$ cat src/rtl/counter_pkg.sv
// rtl/counter_pkg.sv - shared sizing helpers for the modulo digit chain
package counter_pkg;

    function automatic int digit_width(input int radix);
        int w;
        w = $clog2(radix);
        return (w < 1) ? 1 : w;
    endfunction

    // Bit offset of digit idx inside the packed count vector (digit 0 at bit 0).
    function automatic int digit_lsb(input int idx, input int dw);
        return idx * dw;
    endfunction

endpackage

$ cat src/rtl/counter_mod_digit.sv
// rtl/counter_mod_digit.sv - one modulo-RADIX digit register with load, carry and borrow
module counter_mod_digit
    import counter_pkg::*;
#(
    parameter int RADIX = 10,
    parameter int DW    = digit_width(RADIX)
) (
    input  logic          i_clk,
    input  logic          i_rst_n,
    input  logic          i_load,
    input  logic [DW-1:0] i_load_val,
    input  logic          i_carry,
    input  logic          i_borrow,
    output logic [DW-1:0] o_value,
    output logic          o_carry,
    output logic          o_borrow,
    output logic          o_load_err
);

    localparam logic [DW-1:0] DMAX = DW'(RADIX - 1);

    logic [DW-1:0] val_d;
    logic [DW-1:0] val_q;

    // Out-of-range load fields clamp to the top digit value.
    assign o_load_err = i_load & (i_load_val > DMAX);
    assign o_carry    = i_carry & (val_q == DMAX);
    assign o_borrow   = i_borrow & (val_q == '0);
    assign o_value    = val_q;

    always_comb begin
        val_d = val_q;
        if (i_load) begin
            val_d = o_load_err ? DMAX : i_load_val;
        end else if (i_carry) begin
            val_d = (val_q == DMAX) ? '0 : val_q + 1'b1;
        end else if (i_borrow) begin
            val_d = (val_q == '0) ? DMAX : val_q - 1'b1;
        end
    end

    always_ff @(posedge i_clk or negedge i_rst_n) begin
        if (!i_rst_n) begin
            val_q <= '0;
        end else begin
            val_q <= val_d;
        end
    end

endmodule

$ cat src/rtl/counter_mod_chain.sv
// rtl/counter_mod_chain.sv - multi-digit modulo up/down counter with wrap or saturate at the ends
module counter_mod_chain
    import counter_pkg::*;
#(
    parameter int DIGITS   = 4,
    parameter int RADIX    = 10,
    parameter bit SATURATE = 1'b0,
    parameter int DW       = digit_width(RADIX),
    parameter int CW       = DIGITS * DW
) (
    input  logic          i_clk,
    input  logic          i_rst_n,
    input  logic          i_load,
    input  logic [CW-1:0] i_count,
    input  logic          i_plus,
    input  logic          i_minus,
    output logic [CW-1:0] o_count,
    output logic          o_plus,
    output logic          o_minus,
    output logic          o_zero,
    output logic          o_max,
    output logic          o_err
);

    localparam logic [DW-1:0] DMAX = DW'(RADIX - 1);

    logic [DIGITS:0]   carry;
    logic [DIGITS:0]   borrow;
    logic [DIGITS-1:0] dig_max;
    logic [DIGITS-1:0] dig_err;

    logic inc_req;
    logic dec_req;
    logic sat_up;
    logic sat_dn;

    logic plus_d,  plus_q;
    logic minus_d, minus_q;
    logic err_d,   err_q;

    assign inc_req = ~i_load & i_plus & ~i_minus;
    assign dec_req = ~i_load & i_minus & ~i_plus;

    // In saturate mode a step past either end never enters the ripple at all.
    assign sat_up = SATURATE & inc_req & o_max;
    assign sat_dn = SATURATE & dec_req & o_zero;

    assign carry[0]  = inc_req & ~sat_up;
    assign borrow[0] = dec_req & ~sat_dn;

    for (genvar g = 0; g < DIGITS; g++) begin : g_digit
        localparam int LSB = digit_lsb(g, DW);

        counter_mod_digit #(
            .RADIX (RADIX),
            .DW    (DW)
        ) u_digit (
            .i_clk      (i_clk),
            .i_rst_n    (i_rst_n),
            .i_load     (i_load),
            .i_load_val (i_count[LSB +: DW]),
            .i_carry    (carry[g]),
            .i_borrow   (borrow[g]),
            .o_value    (o_count[LSB +: DW]),
            .o_carry    (carry[g+1]),
            .o_borrow   (borrow[g+1]),
            .o_load_err (dig_err[g])
        );

        assign dig_max[g] = (o_count[LSB +: DW] == DMAX);
    end

    assign o_zero = (o_count == '0);
    assign o_max  = &dig_max;

    always_comb begin
        plus_d  = carry[DIGITS] | sat_up;
        minus_d = borrow[DIGITS] | sat_dn;
        err_d   = i_load & (|dig_err);
    end

    always_ff @(posedge i_clk or negedge i_rst_n) begin
        if (!i_rst_n) begin
            plus_q  <= 1'b0;
            minus_q <= 1'b0;
            err_q   <= 1'b0;
        end else begin
            plus_q  <= plus_d;
            minus_q <= minus_d;
            err_q   <= err_d;
        end
    end

    assign o_plus  = plus_q;
    assign o_minus = minus_q;
    assign o_err   = err_q;

endmodule

$ cat config.mk
export PLATFORM = ihp-sg13g2
export DESIGN_NAME = counter_mod_chain
export DESIGN_NICKNAME = d
export VERILOG_FILES = /design/src/rtl/counter_pkg.sv /design/src/rtl/counter_mod_digit.sv /design/src/rtl/counter_mod_chain.sv
export SDC_FILE = /design/constraint.sdc
export NUM_CORES = 1
export LEC_CHECK = 0
export CORE_MARGIN = 20
export CORE_UTILIZATION = 64
export DETAILED_ROUTE_END_ITERATION = 10
export DONT_BUFFER_PORTS = 1
export PLACE_DENSITY = 0.88
export SLEW_MARGIN = 20
export SYNTH_ARGS = -nofsm -noshare
export SYNTH_HDL_FRONTEND = slang
export SYNTH_SLANG_ARGS = --single-unit
$ cat constraint.sdc
create_clock -name i_clk -period 2.3 [get_ports i_clk]
set_input_delay 0.115 -clock i_clk [delete_from_list [all_inputs] [get_ports i_clk]]
set_output_delay 0.115 -clock i_clk [all_outputs]
set_load 0.01 [all_outputs]
---- Word-level counts from Yosys, hierarchy flattened ----
Index checks and enable logic that the tools add are counted.
operators by class
  add/sub/neg operators ................... 8
  magnitude comparators ................... 4
  equality and inequality tests ........... 4
  multiplexer cells ....................... 24
  bitwise gates (word level) .............. 20
  reduce and logical (&&, ||, !) cells .... 11
operators by type and width
  cell                                               number
  2-to-1 mux 4 bit                                   24
  AND 1 bit                                          17
  adder 4 x 1 -> 4 bit (second input constant)       4
  equality test 4 bit (second input constant)        4
  > comparator 4 bit (second input constant)         4
  logical NOT 16 bit                                 1
  logical NOT 4 bit                                  4
  subtractor 4 x 1 -> 4 bit (second input constant)  4
  nonzero test 3 bit                                 4
  AND reduction 4 bit                                1
  OR reduction 4 bit                                 1
  NOT 1 bit                                          3
word-level totals
  register bits ........................... 19
  input bits .............................. 21
  word-level logic and storage cells ...... 78

---- Logic depth before layout (Yosys ltp) ----
Gate-level depths: netlist (run 1).
  depth after elaboration ................. 9
  gate-level depth with buffers ........... 9
  gate-level depth less buffers ........... 6

---- By module ----
A second synthesis (run 1) with hierarchy kept.
unflattened totals
  cells, all modules ...................... 221
  area, all modules ....................... 3454.6 um^2
by module, submodules not included
  module             times used  cells each  area each (um^2)  seq. area each (um^2)
  counter_mod_digit  4           51          783.8             196.0
  counter_mod_chain  1           17          319.3             147.0

---- Least setup slack after synthesis (run 1) ----
OpenSTA, ideal clock, no wires.
  kind .................................... reg-to-reg
  from .................................... register g_digit[1].u_digit.val_q[2]
  to ...................................... register g_digit[3].u_digit.val_q[3]
  arrival ................................. 1.175 ns
  required time ........................... 2.173 ns
  setup slack ............................. 0.997 ns
  stages on the path, launching flop included .. 8
  path buffers ............................ 1
  cells stage by stage .................... dfrbpq_1 -> nand2b_2 -> nor3_2 -> nand4_1 -> and3_1 -> buf_4 -> or2_1 -> o21ai_1
on the way
  longest elaborated chain between the ends .. 5
ends and longest elaborated chain
  what                    RTL line                 text
  start, declared         counter_mod_digit.sv:23  logic [DW-1:0] val_q;
  start signal, assigned  counter_mod_digit.sv:46  val_q <= val_d;
  equality test 4 bit     counter_mod_digit.sv:27  assign o_carry = i_carry & (val_q == DMAX);
  AND 1 bit (2 in a row)  counter_mod_digit.sv:27
  2-to-1 mux 4 bit        counter_mod_digit.sv:35  end else if (i_carry) begin
  2-to-1 mux 4 bit        counter_mod_digit.sv:33  if (i_load) begin
  end signal, assigned    counter_mod_digit.sv:46
  end, declared           counter_mod_digit.sv:23
Several ways; a longest one is shown, not always the timed one.
A chain may end at the register's enable or synchronous reset.

---- Worst setup path after layout (run 1) ----
  from .................................... register g_digit[1].u_digit.val_q[3]
  to ...................................... register g_digit[3].u_digit.val_q[3]
Same word-level chain as after synthesis.

==> results of run 1 <==
## registers in the layout, summed over array words and instances (netlist names)
signal / count
o_plus: 1
o_err: 1
g_digit.u_digit.o_value: 16
o_minus: 1
## worst max path at each step
stage | start | end | depth (start not counted)
floorplan | g_digit[1].u_digit.o_value[2] | g_digit[3].u_digit.o_value[3] | 7
global placement | g_digit[1].u_digit.o_value[3] | g_digit[3].u_digit.o_value[3] | 7
detailed placement | g_digit[1].u_digit.o_value[3] | g_digit[3].u_digit.o_value[3] | 7
CTS | g_digit[1].u_digit.o_value[3] | g_digit[3].u_digit.o_value[3] | 7
global route | g_digit[1].u_digit.o_value[3] | g_digit[3].u_digit.o_value[3] | 7
finish | g_digit[1].u_digit.o_value[3] | g_digit[3].u_digit.o_value[3] | 7
## through the flow
step / hold slack [ns] / power (µW)
3_5_place_dp: 0.213 / 807
3_3_place_gp: 0.206 / 790
4_1_cts: 0.00223 / 927
5_1_grt: 0.00293 / 984
2_1_floorplan: 0.212 / 758
6_report: 0.00357 / 938
## logic make-up after synthesis
group / after synthesis / share of synthesized area [%]
muxes: 7 / 4.13
and+or+nand+nor: 111 / 33.7
DFF: 19 / 30.3
buffers and inverters: 27 / 8.44
xor gates and xnor gates: 6 / 2.83
AOI/OAI and AO/OA: 62 / 20.6
## power by group
group	total [µW]	internal (µW)	switching (µW)
combinational	283	114	169
clock	124	44.8	78.8
sequential	532	495	36.6
## layer usage
metal / up-vias / global-route usage, % / share of wire [%]
Metal1: 867 / - / -
Metal2: 809 / 21.1 / 49
Metal3: 100 / 11.9 / 43
Metal4: 0 / 0.357 / 7.2
Metal5: - / 0 / 0
## final cells by class
type / count / area, µm² / share of cell area (%)
multi-input cells: 186 / 1890 / 60.1
flip-flops and latches: 19 / 931 / 29.7
repair buffers: 23 / 212 / 6.76
inverters: 11 / 59.9 / 1.91
clock buffers: 5 / 45.4 / 1.45
clock inverters: 1 / 5.44 / 0.173
## cell usage in the layout (no fill, tap or decap), types with 7 or more instances in the layout
| cell | instances |
|---|---|
| nand3_1 | 7 |
| nand2_1 | 15 |
| nor2b_1 | 8 |
| and2_1 | 8 |
| a21oi_1 | 18 |
| dfrbpq_1 | 19 |
| o21ai_1 | 24 |
| inv_1 | 12 |
| mux2_1 | 7 |
| nor2_1 | 27 |
| nor3_1 | 10 |
| nand2b_1 | 7 |
| buf_1 | 18 |
| a22oi_1 | 8 |
| a221oi_1 | 7 |
==> reports/summary.txt, run 1 <==
Fill cells: 222
violated checks: fanout limit
Global Route Usage Sum: 8.03%
WP data arrival: 1.69 ns
WHS Path Cells: 1
wire length on Metal3: 3110 µm
largest cells by area after synthesis: dfrbpq_1 30%, o21ai_1 7.1%, nor2_1 6.4%
required time at the worst-slack endpoint: 2.36 ns
Clock Pin Slew Worst Setup and Hold Paths: 0.07 ns
largest area contributor in the netlist: dfrbpq_1
DR vias/cell: 7.25
insertion delay to the later sink of the worst-skew pair: 0.20 ns
slowest CP cell: nand4_1
Clock Skews: 0.0148 ns
placer congestion estimate: 0.519
max_slew headroom: 82.9%
flops & latches, synth: 19
slowest stage delay, CP: 0.28 ns
post-route ant nets: 0
io pins: 42
Yosys warnings: 1
Iter 0 DRT Violations: 127
placed insts: 234
worst-path cell chain: buf_1 -> nand2b_2 -> nor3_2 -> nand4_1 -> and3_1 -> or2_1 -> o21ai_1
final WL: 7160 µm
grt ovf: 0
Root Buffer Master: buf_2
Worst Hold Class: input pin to flop
Final Hold Fails: 0
r2r endpoint: g_digit[3].u_digit.o_value[3]
routed wl Metal4: 519 µm
Post-synth top cells: 27 x nor2_1, 24 x o21ai_1, 19 x dfrbpq_1
fin area: 0.00314 mm²
Worst R2R Path Depth: 7
Mapped Cells: 232
Slew Viols, Final: 0
Final Util: 70.7%
RSZ-0062 raised after global routing: no
drt pass-1 iters: 4
final std cells w/o fill: 245
first-pass GRT wire length: 10,900 µm
Cell Area, Placed: 0.00301 mm²
Cell Area, Synth: 0.00308 mm²
dominant synthesized flop cell: dfrbpq_1
CTS tree: built
post-CTS resize count: 0
Port Buffers: 0
Setup violations, final: 0
most common cell in the netlist: nor2_1
core area: 0.00444 mm²
hold_sp: i_load
H-tree levels: 2
DIE HEIGHT: 109 µm
synthesized net count: 253
crit end category: flop
Crit path max-delay family: simple AND/OR/NAND/NOR gates
# diodes: 0
reg2reg setup slack: 0.67 ns
HPWL after detailed placement: 5380 µm
Synth top area share: 30.3%
Initial Util: 69.2%
worst hold endpoint: g_digit[0].u_digit.o_value[2]
Area growth syn-to-layout: 2.06%
buffer depth of the longest clock path: 2
register area share after synthesis: 30.3%
measured slew at the worst slew-check pin: 0.430 ns
DRC: 0
leakage: 0.0958 µW
Routed wire per std cell: 29.2 µm
dpl ws: 0.753 ns
DIE WIDTH: 109 µm
startpoint types: flop
max-fanout violation count: 1
wl on Metal2: 3530 µm
final setup TNS: 0 ns
Syn Area/Cell: 13.3 µm²
row cnt: 17
crit path max fanout: 8
share of cells above drive strength 1: 4.49%
Max VDD drop: 0.00276 V
CTS buffer count: 5
total of max-cap violations: 0
FMAX: 615 MHz
vias in the first global route: 1,668
crit path kind: flop to flop
Post-CTS Setup Bufs: 0
fin crit period: 1.63 ns
worst path bufs/invs: 1
initial antenna violation count: 0
pwr dens: 299 mW/mm²
pin count of the biggest net entering global routing: 29
status: finished with violations
DR vias: 1,776
CTS Hold Bufs: 1
Taps Inserted: 0
count of different cell masters after synthesis: 33
r2r startpoint: g_digit[1].u_digit.o_value[3]
Setup WS post-layout: 0.673 ns
Die Footprint: 0.0120 mm²
CTS Sinks: 19
Nets: 267
Final Cycle Share: 70.7%
Power figures use the tool's default switching activity.
==> inputs of run 2 (changes only) <==
clock period = 1.67 ns   (was 2.3 ns; I/O delays follow)
==> reports/summary.txt, run 2 (synthesized netlist as in run 1, its figures left out) <==
drt pass-1 iters: 4 (unchanged)
post-CTS resize count: 0 (unchanged)
Die Footprint: 0.0120 mm² (unchanged)
buffer depth of the longest clock path: 2 (unchanged)
Root Buffer Master: buf_2 (unchanged)
placed insts: 235 (was 234)
Metal3 usage: 11.8% (was 11.9%)
final WL: 7180 µm (was 7160 µm)
worst path bufs/invs: 2 (was 1)
Max VDD drop: 0.00460 V (was 0.00276 V)
Clock Skews: 0.00925 ns (was 0.0148 ns)
Final Hold Fails: 0 (unchanged)
Final Util: 71.2% (was 70.7%)
Clock Pin Slew Worst Setup and Hold Paths: 0.07 ns (about the same)
worst-path cell chain: nor2b_1 -> and4_1 -> buf_1 -> buf_1 -> nor3_1 -> o21ai_1 -> a221oi_1 -> or2_1 (was buf_1 -> nand2b_2 -> nor3_2 -> nand4_1 -> and3_1 -> or2_1 -> o21ai_1)
io pins: 42 (unchanged)
Slew Viols, Final: 0 (unchanged)
Routed wire per std cell: 29.0 µm (was 29.2 µm)
pin count of the biggest net entering global routing: 24 (was 29)
Taps Inserted: 0 (unchanged)
startpoint types: flop (unchanged)
Int Power: 903 µW (was 654 µW)
post-route ant nets: 0 (unchanged)
commonest cells after routing, fill and taps aside: 27 x nor2_1, 24 x o21ai_1, 21 x buf_1 (was 27 x nor2_1, 24 x o21ai_1, 19 x dfrbpq_1)
vias in the first global route: 1,670 (was 1,668)
Metal2 GRT Util: 21.4% (was 21.1%)
pwr dens: 410 mW/mm² (was 299 mW/mm²)
crit path max fanout: 7 (was 8)
required time at the worst-slack endpoint: 1.76 ns (was 2.36 ns)
max_slew headroom: 83.9% (was 82.9%)
NetSw: 393 µW (was 284 µW)
Power, Total: 1300 µW (was 938 µW)
placer congestion estimate: 0.517 (was 0.519)
slowest stage delay, CP: 0.27 ns (was 0.28 ns)
Worst Hold Class: input pin to flop (unchanged)
CTS buffer count: 5 (unchanged)
total of max-cap violations: 0 (unchanged)
status: finished, final reports clean (was finished with violations)
share of cells above drive strength 1: 4.44% (was 4.49%)
row cnt: 17 (unchanged)
Final Cycle Share: 87.8% (was 70.7%)
core area: 0.00444 mm² (unchanged)
insertion delay to the later sink of the worst-skew pair: 0.19 ns (was 0.20 ns)
initial antenna violation count: 0 (unchanged)
grt ovf: 0 (unchanged)
measured slew at the worst slew-check pin: 0.403 ns (was 0.430 ns)
Clk pwr share: 12.8% (was 13.2%)
Initial Util: 69.2% (unchanged)
Port Buffers: 0 (unchanged)
final std cells w/o fill: 248 (was 245)
DIE HEIGHT: 109 µm (unchanged)
leakage: 0.0945 µW (was 0.0958 µW)
CTS Sinks: 19 (unchanged)
# diodes: 0 (unchanged)
hold slack: 0.0198 ns (was 0.00357 ns)
WP data arrival: 1.55 ns (was 1.69 ns)
power share of the combinational group: 30.2% (was 30.1%)
Crit path max-delay family: simple AND/OR/NAND/NOR gates (unchanged)
Area growth syn-to-layout: 2.77% (was 2.06%)
HPWL after detailed placement: 5520 µm (was 5380 µm)
max reg flops: 16 (unchanged)
max-fanout violation count: 0 (was 1)
Sw Ratio: 30.3% (about the same)
Post-CTS Setup Bufs: 0 (unchanged)
CTS tree: built (unchanged)
Global Route Usage Sum: 8.09% (was 8.03%)
slowest CP cell: and4_1 (was nand4_1)
DRC: 0 (unchanged)
Setup violations, final: 0 (unchanged)
crit path kind: flop to flop (unchanged)
DR vias: 1,828 (was 1,776)
RSZ-0062 raised after global routing: no (unchanged)
final setup TNS: 0 ns (unchanged)
Metal4 Use GR: 0.477% (was 0.357%)
CTS Hold Bufs: 5 (was 1)
DR vias/cell: 7.37 (was 7.25)
first-pass GRT wire length: 11,100 µm (was 10,900 µm)
Fill cells: 218 (was 222)
cell mode on critical path: buf_1
busiest layer in global routing: Metal2 (unchanged)
Flop pwr share: 57.0% (was 56.7%)
most common cell after layout, fill and taps aside: nor2_1 (unchanged)
fin crit period: 1.47 ns (was 1.63 ns)
FMAX: 682 MHz (was 615 MHz)
crit end category: flop (unchanged)
Nets: 270 (was 267)
Iter 0 DRT Violations: 150 (was 127)
H-tree levels: 2 (unchanged)
DIE WIDTH: 109 µm (unchanged)
==> run 2: cell count changes in the layout (fill, tap and decap cells not counted), sizes merged <==
cell	change
buf	+3
==> run 2: path summary, 6_finish.rpt <==
check                           slack (ns)  cells past startpoint                       endpoint                           from
worst max register to register        0.20                      8  g_digit[1].u_digit.o_value[1]  g_digit[0].u_digit.o_value[1]
worst min-delay path                  0.02                      2  g_digit[0].u_digit.o_value[1]                         i_load
worst max-delay path                  0.20                      8  g_digit[1].u_digit.o_value[1]  g_digit[0].u_digit.o_value[1]
worst min register to register        0.37                      2  g_digit[3].u_digit.o_value[2]  g_digit[3].u_digit.o_value[2]
min in group asynchronous             0.40                      1  g_digit[3].u_digit.o_value[3]                        i_rst_n
max in group asynchronous             0.62                      3  g_digit[2].u_digit.o_value[0]                        i_rst_n
==> run 2: power groups by stage <==
stage	Clock (µW)	Sequential, µW	Combinational, µW
finish	165	739	391
global route	183	745	427
CTS	171	739	383
detailed placement	0	749	367
global placement	0	745	347
floorplan	0	748	297
==> run 2: final cells by class <==
class,instances,area [µm²],share of cell area [%]
Sequential cell,19,931,29.4
Clock buffer,5,45.4,1.44
Inverter,11,59.9,1.89
Timing Repair Buffer,26,234,7.41
Clock inverter,1,5.44,0.172
Multi-Input combinational cell,186,1890,59.6
==> run 2: worst register-to-register path, stage by stage, from the launching register on <==
cell	delay [ns]
dfrbpq_1	0.23
nor2b_1	0.13
and4_1	0.27
buf_1	0.17
buf_1	0.15
nor3_1	0.06
o21ai_1	0.11
a221oi_1	0.11
or2_1	0.13
==> run 2: per-stage QoR <==
step	cell area, µm²	setup slack [ns]
floorplan	3080	0.367
global placement	3010	0.314
detailed placement	3010	0.251
CTS	3150	0.233
global route	3160	0.120
finish	3160	0.204
==> run 2: metal layers <==
layer | part of all wire, % | wire, µm
Metal5 | 0.50 | 36
Metal4 | 9.3 | 668
Metal3 | 43 | 3100
Metal2 | 47 | 3370
==> inputs of run 3 (changes only) <==
ABC_CLOCK_PERIOD_IN_PS = 1670   (was default)
CORE_UTILIZATION = 45   (was 64)
PLACE_DENSITY = 0.66   (was 0.88)
==> reports/summary.txt, run 3 (synthesized netlist as in run 1, its figures left out) <==
Root Buffer Master: buf_4 (was buf_2)
placed insts: 235 (unchanged)
crit path max fanout: 7 (unchanged)
pwr dens: 424 mW/mm² (was 410 mW/mm²)
DRC: 0 (unchanged)
Clock Pin Slew Worst Setup and Hold Paths: 0.05 ns (was 0.07 ns)
Final Hold Fails: 1 (was 0)
Clk pwr share: 16.6% (was 12.8%)
DIE HEIGHT: 123 µm (was 109 µm)
Routed wire per std cell: 28.3 µm (was 29.0 µm)
post-route ant nets: 0 (unchanged)
# diodes: 0 (unchanged)
Iter 0 DRT Violations: 109 (was 150)
Nets: 269 (was 270)
Max VDD drop: 0.00323 V (was 0.00460 V)
core area: 0.00652 mm² (was 0.00444 mm²)
max reg flops: 16 (unchanged)
CP Launch Point: g_digit[1].u_digit.o_value[0] (was g_digit[0].u_digit.o_value[1])
multi-input logic area: 0.00189 mm² (unchanged)
Die Footprint: 0.0150 mm² (was 0.0120 mm²)
commonest cells after routing, fill and taps aside: 27 x nor2_1, 24 x o21ai_1, 22 x buf_1 (was 27 x nor2_1, 24 x o21ai_1, 21 x buf_1)
Worst Hold Class: input pin to flop (unchanged)
WP data arrival: 1.49 ns (was 1.55 ns)
required time at the worst-slack endpoint: 1.73 ns (was 1.76 ns)
Final Cycle Share: 85.3% (was 87.8%)
measured slew at the worst slew-check pin: 0.470 ns (was 0.403 ns)
DR vias/cell: 6.88 (was 7.37)
Setup violations, final: 0 (unchanged)
r2r startpoint: g_digit[1].u_digit.o_value[0] (was g_digit[0].u_digit.o_value[1])
Power, Total: 1340 µW (was 1300 µW)
pin count of the biggest net entering global routing: 26 (was 24)
Flop pwr share: 55.8% (was 57.0%)
final std cells w/o fill: 247 (was 248)
vias in the first global route: 1,716 (was 1,670)
Global Route Usage Sum: 6.26% (was 8.09%)
insertion delay to the later sink of the worst-skew pair: 0.19 ns (about the same)
H-tree levels: 2 (unchanged)
hold_sp: i_load (unchanged)
NetSw: 388 µW (was 393 µW)
first-pass GRT wire length: 10,900 µm (was 11,100 µm)
max-fanout violation count: 0 (unchanged)
total of max-cap violations: 0 (unchanged)
wl on Metal2: 3400 µm (was 3370 µm)
CTS Sinks: 19 (unchanged)
buffer depth of the longest clock path: 2 (unchanged)
status: finished with violations (was finished, final reports clean)
crit path kind: flop to flop (unchanged)
final WL: 6980 µm (was 7180 µm)
Int Power: 954 µW (was 903 µW)
power share of the combinational group: 27.6% (was 30.2%)
Clock Skews: 0.00773 ns (was 0.00925 ns)
startpoint types: flop (unchanged)
leakage: 0.218 µW (was 0.0945 µW)
DR vias: 1,699 (was 1,828)
Taps Inserted: 0 (unchanged)
most common cell after layout, fill and taps aside: nor2_1 (unchanged)
FMAX: 702 MHz (was 682 MHz)
Slew Viols, Final: 0 (unchanged)
Sw Ratio: 28.9% (was 30.3%)
hold slack: -0.00125 ns (was 0.0198 ns)
routed wl Metal4: 121 µm (was 668 µm)
drt pass-1 iters: 4 (unchanged)
row cnt: 21 (was 17)
Fill cells: 408 (was 218)
Setup WS post-layout: 0.245 ns (was 0.204 ns)
CTS tree: built (unchanged)
crit end category: flop (unchanged)
placer congestion estimate: 0.539 (was 0.517)
grt ovf: 0 (unchanged)
RSZ-0062 raised after global routing: no (unchanged)
HPWL after detailed placement: 5250 µm (was 5520 µm)
Port Buffers: 0 (unchanged)
Register Area: 931 µm² (unchanged)
io pins: 42 (unchanged)
dpl ws: 0.283 ns (was 0.251 ns)
Initial Util: 47.2% (was 69.2%)
initial antenna violation count: 0 (unchanged)
DR top layer: Metal4 (was Metal5)
final setup TNS: 0 ns (unchanged)
max_slew headroom: 81.3% (was 83.9%)
Area growth syn-to-layout: 2.83% (was 2.77%)
violated checks: hold timing
share of cells above drive strength 1: 4.45% (was 4.44%)
CTS buffer count: 5 (unchanged)
wire length on Metal3: 3460 µm (was 3100 µm)
DIE WIDTH: 123 µm (was 109 µm)
fin crit period: 1.42 ns (was 1.47 ns)
## run 3: cell types whose count changed in the layout (fill, tap and decap cells not counted)
cell | previous run | this run
buf_4 | 0 | 5
dlygate4sd3_1 | 5 | 3
buf_2 | 5 | 0
buf_1 | 21 | 22
## run 3: layer usage
| layer | vias up | global-route usage (%) |
|---|---|---|
| Metal3 | 24 | 10.7 |
| Metal2 | 802 | 14.7 |
| Metal1 | 873 | - |
| Metal4 | 0 | 0 |
| Metal5 | - | 0 |
## run 3: worst paths after layout
kind | to | slack, ns | cells past startpoint
setup reg to reg | g_digit[3].u_digit.o_value[3] | 0.25 | 6
hold / removal | g_digit[0].u_digit.o_value[2] | -0.001 | 2
hold reg to reg | g_digit[3].u_digit.o_value[2] | 0.35 | 2
max in group asynchronous | g_digit[3].u_digit.o_value[1] | 0.83 | 3
min in group asynchronous | g_digit[0].u_digit.o_value[0] | 0.65 | 2
setup / recovery | g_digit[3].u_digit.o_value[3] | 0.25 | 6
## run 3: repair_timing
item	CTS	global route
endpoints found under the hold margin	23	0
endpoints found under the setup margin	0	0
setup buffers	0	0
hold buffers	3	0
resized for setup	0	0
## run 3: final cells by class
type,count,share of cell area (%)
Clock buffer,5,2.29
Clock inverter,1,0.172
Inverter,11,1.89
Multi-Input combinational cell,186,59.6
Sequential cell,19,29.4
Timing Repair Buffer,25,6.60
## run 3: power groups by stage
stage | combinational, µW | clock, µW | sequential (µW)
global route | 411 | 246 | 756
global placement | 353 | 0 | 753
finish | 370 | 223 | 749
floorplan | 297 | 0 | 748
detailed placement | 353 | 0 | 754
CTS | 366 | 228 | 748
## run 3: worst max-delay path: stages, from the launching register on
cell      delay, ns
dfrbpq_1       0.29
nand2b_2       0.10
nor3_2         0.17
nand4_1        0.30
and3_1         0.23
or2_1          0.13
o21ai_1        0.07
## run 3: per-stage QoR
stage	hold WS (ns)	cell area, µm²	utilization (%)
floorplan	0.181	3080	-
global placement	0.184	3010	46.3
detailed placement	0.185	3010	46.3
CTS	0.000194	3140	48.2
global route	0.000693	3160	48.5
finish	-0.00125	3160	48.5
